==> src/rtl/tdm_demux8.sv <==
// tdm_demux8: 1-to-8 time-division demultiplexer.
// Serial bits arrive one per enabled cycle. Slot k of a frame is routed to
// channel k. Each completed frame is published on ch_out with a one-cycle
// word_valid pulse. A frame strobe that arrives mid-frame restarts assembly
// and raises a one-cycle sync_err pulse.
module tdm_demux8 #(
    parameter int N_CH  = 8,
    parameter int SEL_W = 3
) (
    input  logic             clk,
    input  logic             rst_n,
    input  logic             en,
    input  logic             frame,
    input  logic             din,
    output logic [N_CH-1:0]  ch_out,
    output logic             word_valid,
    output logic [N_CH-1:0]  route,
    output logic [SEL_W-1:0] slot,
    output logic             sync_err
);

    typedef enum logic {
        IDLE = 1'b0,
        RUN  = 1'b1
    } state_t;

    localparam logic [SEL_W-1:0] LAST_SLOT = SEL_W'(N_CH - 1);
    localparam logic [SEL_W-1:0] SLOT_ONE  = SEL_W'(1);

    state_t           state_reg, state_next;
    logic [SEL_W-1:0] slot_reg, slot_next;
    logic [N_CH-1:0]  shadow_reg, shadow_next;
    logic [N_CH-1:0]  ch_out_reg, ch_out_next;
    logic             word_valid_reg, word_valid_next;
    logic             sync_err_reg, sync_err_next;
    logic             route_active;

    // State and datapath registers; a reset at any point discards the partial frame.
    always_ff @(posedge clk or negedge rst_n) begin
        if (!rst_n) begin
            state_reg      <= IDLE;
            slot_reg       <= '0;
            shadow_reg     <= '0;
            ch_out_reg     <= '0;
            word_valid_reg <= 1'b0;
            sync_err_reg   <= 1'b0;
        end else begin
            state_reg      <= state_next;
            slot_reg       <= slot_next;
            shadow_reg     <= shadow_next;
            ch_out_reg     <= ch_out_next;
            word_valid_reg <= word_valid_next;
            sync_err_reg   <= sync_err_next;
        end
    end

    // Next-state and datapath update; frame beats completion when both apply.
    always_comb begin
        state_next      = state_reg;
        slot_next       = slot_reg;
        shadow_next     = shadow_reg;
        ch_out_next     = ch_out_reg;
        word_valid_next = 1'b0;
        sync_err_next   = 1'b0;
        if (en) begin
            case (state_reg)
                IDLE: begin
                    if (frame) begin
                        shadow_next[0] = din;
                        slot_next      = SLOT_ONE;
                        state_next     = RUN;
                    end
                end
                RUN: begin
                    if (frame) begin
                        // Resync: restart assembly with this bit as slot 0.
                        sync_err_next  = 1'b1;
                        shadow_next    = '0;
                        shadow_next[0] = din;
                        slot_next      = SLOT_ONE;
                    end else if (slot_reg == LAST_SLOT) begin
                        // Last bit goes straight to the output word, not via shadow.
                        ch_out_next     = {din, shadow_reg[N_CH-2:0]};
                        word_valid_next = 1'b1;
                        slot_next       = '0;
                        state_next      = IDLE;
                    end else begin
                        shadow_next[slot_reg] = din;
                        slot_next             = slot_reg + SLOT_ONE;
                    end
                end
                default: begin
                    state_next = IDLE;
                end
            endcase
        end
    end

    // The route decode is live while running, or on the slot-0 strobe cycle in IDLE.
    assign route_active = rst_n && ((state_reg == RUN) || (en && frame));

    generate
        for (genvar gi = 0; gi < N_CH; gi++) begin : g_route
            assign route[gi] = route_active && (slot_reg == SEL_W'(gi));
        end
    endgenerate

    assign ch_out     = ch_out_reg;
    assign word_valid = word_valid_reg;
    assign slot       = slot_reg;
    assign sync_err   = sync_err_reg;

endmodule

==> config.mk <==
export PLATFORM = asap7
export DESIGN_NAME = tdm_demux8
export DESIGN_NICKNAME = d
export VERILOG_FILES = /design/src/rtl/tdm_demux8.sv
export SDC_FILE = /design/constraint.sdc
export NUM_CORES = 1
export LEC_CHECK = 0
export BUFFER_PORTS_ARGS = -buffer_cell BUFx2_ASAP7_75t_R
export CAP_MARGIN = 20
export CORE_MARGIN = 0.5
export CORE_UTILIZATION = 55
export CORNER = BC
export DETAILED_ROUTE_END_ITERATION = 8
export HOLD_SLACK_MARGIN = 6.0
export PLACE_DENSITY = 0.79
export SYNTH_ARGS = -nofsm -noshare
export SYNTH_HDL_FRONTEND = slang
export SYNTH_SLANG_ARGS = --single-unit
==> constraint.sdc <==
# times in ps, capacitances in fF
create_clock -name clk -period 220 [get_ports clk]
set_clock_uncertainty 20 [all_clocks]
set_input_delay 44 -clock clk [delete_from_list [all_inputs] [get_ports clk]]
set_output_delay 44 -clock clk [all_outputs]
set_load 1 [all_outputs]
* After elaboration in Yosys (flattened, before gate mapping)
Cells that the tools add are included.
** Storage, ports and cells
- Logic and storage cells :: 60
- Bits in registers :: 22
- Bits in latches :: 0
- Input bits :: 5
- ROM bits :: 0
- Output and inout port bits :: 21
- Memories kept :: 0
- Bits in writable memories :: 0
** Cells by class
- Div/mod/pow operators :: 0
- Shift operators :: 0
- Reductions and logical operators :: 17
- Bitwise logic cells :: 2
- Multiplexer cells :: 21
- Magnitude comparators :: 2
- Eq/ne operators :: 10
- Multipliers :: 0
- $add $sub $neg :: 1
** Operators by type and width (count)
- $mux W8 :: 2
- $eq A3 B3 Y1 const B :: 4
- $logic_and A1 B1 Y1 :: 11
- $mux W1 :: 11
- $mux W3 :: 3
- $bwmux W8 :: 1
- $eq A3 B2 Y1 const B :: 2
- $pmux W3 S2 :: 1
- $reduce_and A3 Y1 :: 2
- $lt A3 B4 Y1 const B :: 1
- $ne A2 B2 Y1 const B :: 2
- $pmux W1 S2 :: 2
- $reduce_and A4 Y1 :: 1
- $add A3 B1 Y3 const B :: 1
- $demux W1 S3 :: 1
- $eq A3 B1 Y1 const B :: 1
- $ge A3 B1 Y1 const B :: 1
- $logic_not A3 Y1 :: 1
- $ne A3 B3 Y1 const B :: 1
- $not A1 Y1 :: 2
- $reduce_and A2 Y1 :: 1
- $logic_or A1 B1 Y1 :: 1

* Depth between registers and ports, before layout
- Word-level depth :: 8
- Depth in mapped cells :: 7
- Depth with buffers taken out :: 5

* Worst setup path after synthesis
OpenSTA, ideal clock, no wires.
- Kind :: register to output
- From :: register state_reg
- To :: output port route[3]
- Stages on the path, launching flop included :: 5
- Required time :: 156.0 ps
- Buffers on the path :: 0
- Path slack :: 23.9 ps
- Arrival :: 132.1 ps
- Cell sequence :: DFFASRHQNx1 -> INVx1 -> AO21x1 -> AND2x2 -> AND3x1
** On the way
- Cells in the longest elaborated chain, start to end :: 3
** RTL lines
- from (decl) :: line 30 : state_t state_reg, state_next;
- from (signal assigned) :: line 48 : state_reg <= state_next;
- $logic_or A1 B1 Y1 :: line 100 : assign route_active = rst_n && ((state_reg == RUN) || (en && frame));
- $logic_and A1 B1 Y1 :: line 100
- $logic_and A1 B1 Y1 :: line 104 : assign route[gi] = route_active && (slot_reg == SEL_W'(gi));
- to (decl) :: line 17 : output logic [N_CH-1:0] route,
No other way between the ends.

* Final worst setup path
- From :: register slot_reg[2] (netlist: slot[2])
- To :: output port route[6]
** On the way
- Cells in the longest elaborated chain, start to end :: 2
** RTL lines
- from (decl) :: line 31 : logic [SEL_W-1:0] slot_reg, slot_next;
- from (signal assigned) :: line 49 : slot_reg <= slot_next;
- $eq A3 B3 Y1 :: line 104
- $logic_and A1 B1 Y1 :: line 104
No other way between the ends.

==> results.json <==
{
  "ys_top_cells_by_area": "DFFASRHQNx1 (47%), INVx1 (6.2%), OA21x2 (6.1%)",
  "remaining_drc_errors": 0,
  "dieArea_um2": 42.6,
  "clkTransAtPathRegs_ps": 27,
  "violations": "negative setup slack",
  "rows": 20,
  "rsz0062_at_grt": "true",
  "via_per_inst": 5.93,
  "yosys_warnings": 1,
  "final_core_util_pct": 78.5,
  "final_cell_mix": "BUFx2 (24), BUFx3 (24), INVx1 (22)",
  "layout.nets": 194,
  "intPower_uw": 428,
  "numCtsBuffers": 3,
  "syn_to_final_growth_pct": 37.4,
  "wl_m4_um": 31,
  "path_class": "reg2out",
  "totalWireLength_um": 342,
  "gp_congestion": 0.517,
  "dieWidth_um": 6.53,
  "m2Wirelength_um": 114,
  "min_path_type": "in2reg",
  "crit_slowest_cell": "DFFASRHQNx1",
  "maxCapViolCount": 0,
  "diodes": 0,
  "die_h_um": 6.53,
  "layout_setup_ws_ps": -4.87,
  "max-clock-path-buffers": 2,
  "drive_gt1_share_pct": 44.1,
  "power.density_mw_per_mm2": 28900,
  "netlist.area_leader.share_pct": 47.3,
  "final.min_clock_period_ps": 225,
  "synth_area_um2": 16.8,
  "period_share_pct": 102,
  "p_comb_share_pct": 56.8,
  "wl_per_cell_um": 1.50,
  "arrival_ps": 161,
  "placed_cells": 210,
  "synthCells": 123,
  "path_buf_inv": 2,
  "cts.sinks": 21,
  "cp.required_ps": 156,
  "fill_cells": 140,
  "syn_avg_cell_area_um2": 0.137,
  "portBuffers": 25,
  "htreeDepth": 1,
  "drt-initial-drc-count": 46,
  "grt_usage_pct": 10.8,
  "initial_core_util_pct": 57.1,
  "dp_hpwl_um": 229,
  "grt_pass1_wl_um": 576,
  "ys_types": 23,
  "grt_pass1_vias": 1327,
  "p_sw_uw": 239,
  "hold_viol_final": 0,
  "synth_top_cell_by_area": "DFFASRHQNx1",
  "fmax_ghz": 4.45,
  "status": "finished with violations",
  "crit_fanout": 4,
  "cts_tree": "built",
  "vias": 1351,
  "startpoint_type": "flip-flop",
  "vdd.ir_drop.worst_mv": 15.3,
  "grt_max_degree": 22,
  "crit_path_cell_trace": "INVx2, AND3x4, AND2x2, BUFx2",
  "max_stage_delay_ps": 56,
  "switching_share_pct": 35.8,
  "ys_seq_area_share_pct": 47.3,
  "setup_violations": 8,
  "crit_family": "flip-flops",
  "route.antenna.remaining_nets": 0,
  "clk_latency_ps": 35,
  "overflow": 0,
  "pin_count": 26,
  "power_frac_seq_pct": 33.0,
  "fin_cells": 228,
  "coreArea_um2": 29.5,
  "p_leak_uw": 0.0124,
  "dr_wl_m3_um": 185,
  "setup.worst_path.end_class": "primary output",
  "worst_slew_pin_slew_ps": 46.1,
  "largest_register_ffs": 8,
  "slew_headroom_pct": 85.6,
  "root_buffer": "BUFx2",
  "dr.pass1.iters": 3,
  "finalMaxSlewViolations": 0,
  "synth-seq-cells": 21,
  "pwr-share-clk_pct": 10.2
}
cell type report:
cell class | count | area (um^2) | share of cell area (%)
multi-input combinational | 69 | 7.46 | 32.3
tie | 21 | 0.919 | 3.97
clock buffer | 4 | 0.292 | 1.26
tap | 40 | 1.17 | 5.04
inverter | 25 | 1.18 | 5.11
sequential | 21 | 7.96 | 34.4
timing repair buffer | 48 | 4.14 | 17.9
per-layer routing:
| metal | vias to the layer above | share of wire, % | track usage (%) |
|---|---|---|---|
| M7 | - | 0 | 0 |
| M6 | 0 | 0 | 0 |
| M5 | 0 | 3.2 | 4.12 |
| M4 | 18 | 9.1 | 2.10 |
| M3 | 89 | 54 | 23.1 |
| M2 | 734 | 33 | 23.5 |
| M1 | 510 | - | - |
Yosys cell counts (all sizes together):
library cell   n
INV           25
AO22           4
OR4            3
TIEHI          1
OR3            2
OA211          3
AND3          10
AND2           9
AND4           1
OAI21          5
AO21           6
AOI21          2
NOR2           2
OA21          10
AO32           3
BUF            7
DFFASRHQN     21
NAND2          9
stage by stage:
step,area (um^2),hold WS (ps),power (uW),setup WS [ps],TNS (ps)
finish,23.1,9.21,667,-4.87,-21.4
CTS,22.6,6.88,645,-4.78,-19.1
detailed placement,20.6,22.4,517,17.7,0
global placement,20.6,21.3,514,19.3,0
global route,23.1,7.93,689,-10.2,-65.2
floorplan,17.7,7.10,440,23.9,0
worst register-to-register path, delay by kind of cell (launching register included):
family,cells,stage delay (ps)
buffers and inverters,2,36
AO/OA/AOI/OAI,1,11
flip-flops,1,56
AND/OR/NAND/NOR,3,85
path summary, 6_finish.rpt:
kind / cells past startpoint / slack, ps / to / from
max: 4 / -5 / route[6] / slot[2]
min: 3 / 9 / shadow_reg[0] / en
max reg2reg: 6 / 3 / ch_out[7] / slot[2]
min reg2reg: 1 / 23 / shadow_reg[0] / shadow_reg[0]
max in group asynchronous: 3 / 151 / shadow_reg[3] / rst_n
min in group asynchronous: 3 / 15 / ch_out[5] / rst_n
power groups by stage:
stage	clock [uW]	combinational, uW	sequential, uW
finish	68.1	379	220
global route	73.3	393	223
CTS	68.5	355	221
detailed placement	0	289	228
global placement	0	286	228
floorplan	0	221	219
kinds of logic (layout without fill, tap and decap cells):
logic type	count (synthesis)	count (layout)	synth area share [%]
buf+inv	32	77	11.9
compound gates	33	33	21.4
other cells	1	21	0.260
simple gates	36	36	19.2
flops	21	21	47.3
repair_timing:
action	in CTS	in global routing
setup buffers	8	4
hold buffers	1	1
endpoints found under the setup margin	8	9
gates resized for setup	16	4
pin swaps	5	4
hold endpoints to repair	21	1
No activity file was read; power rests on OpenSTA's default activity.
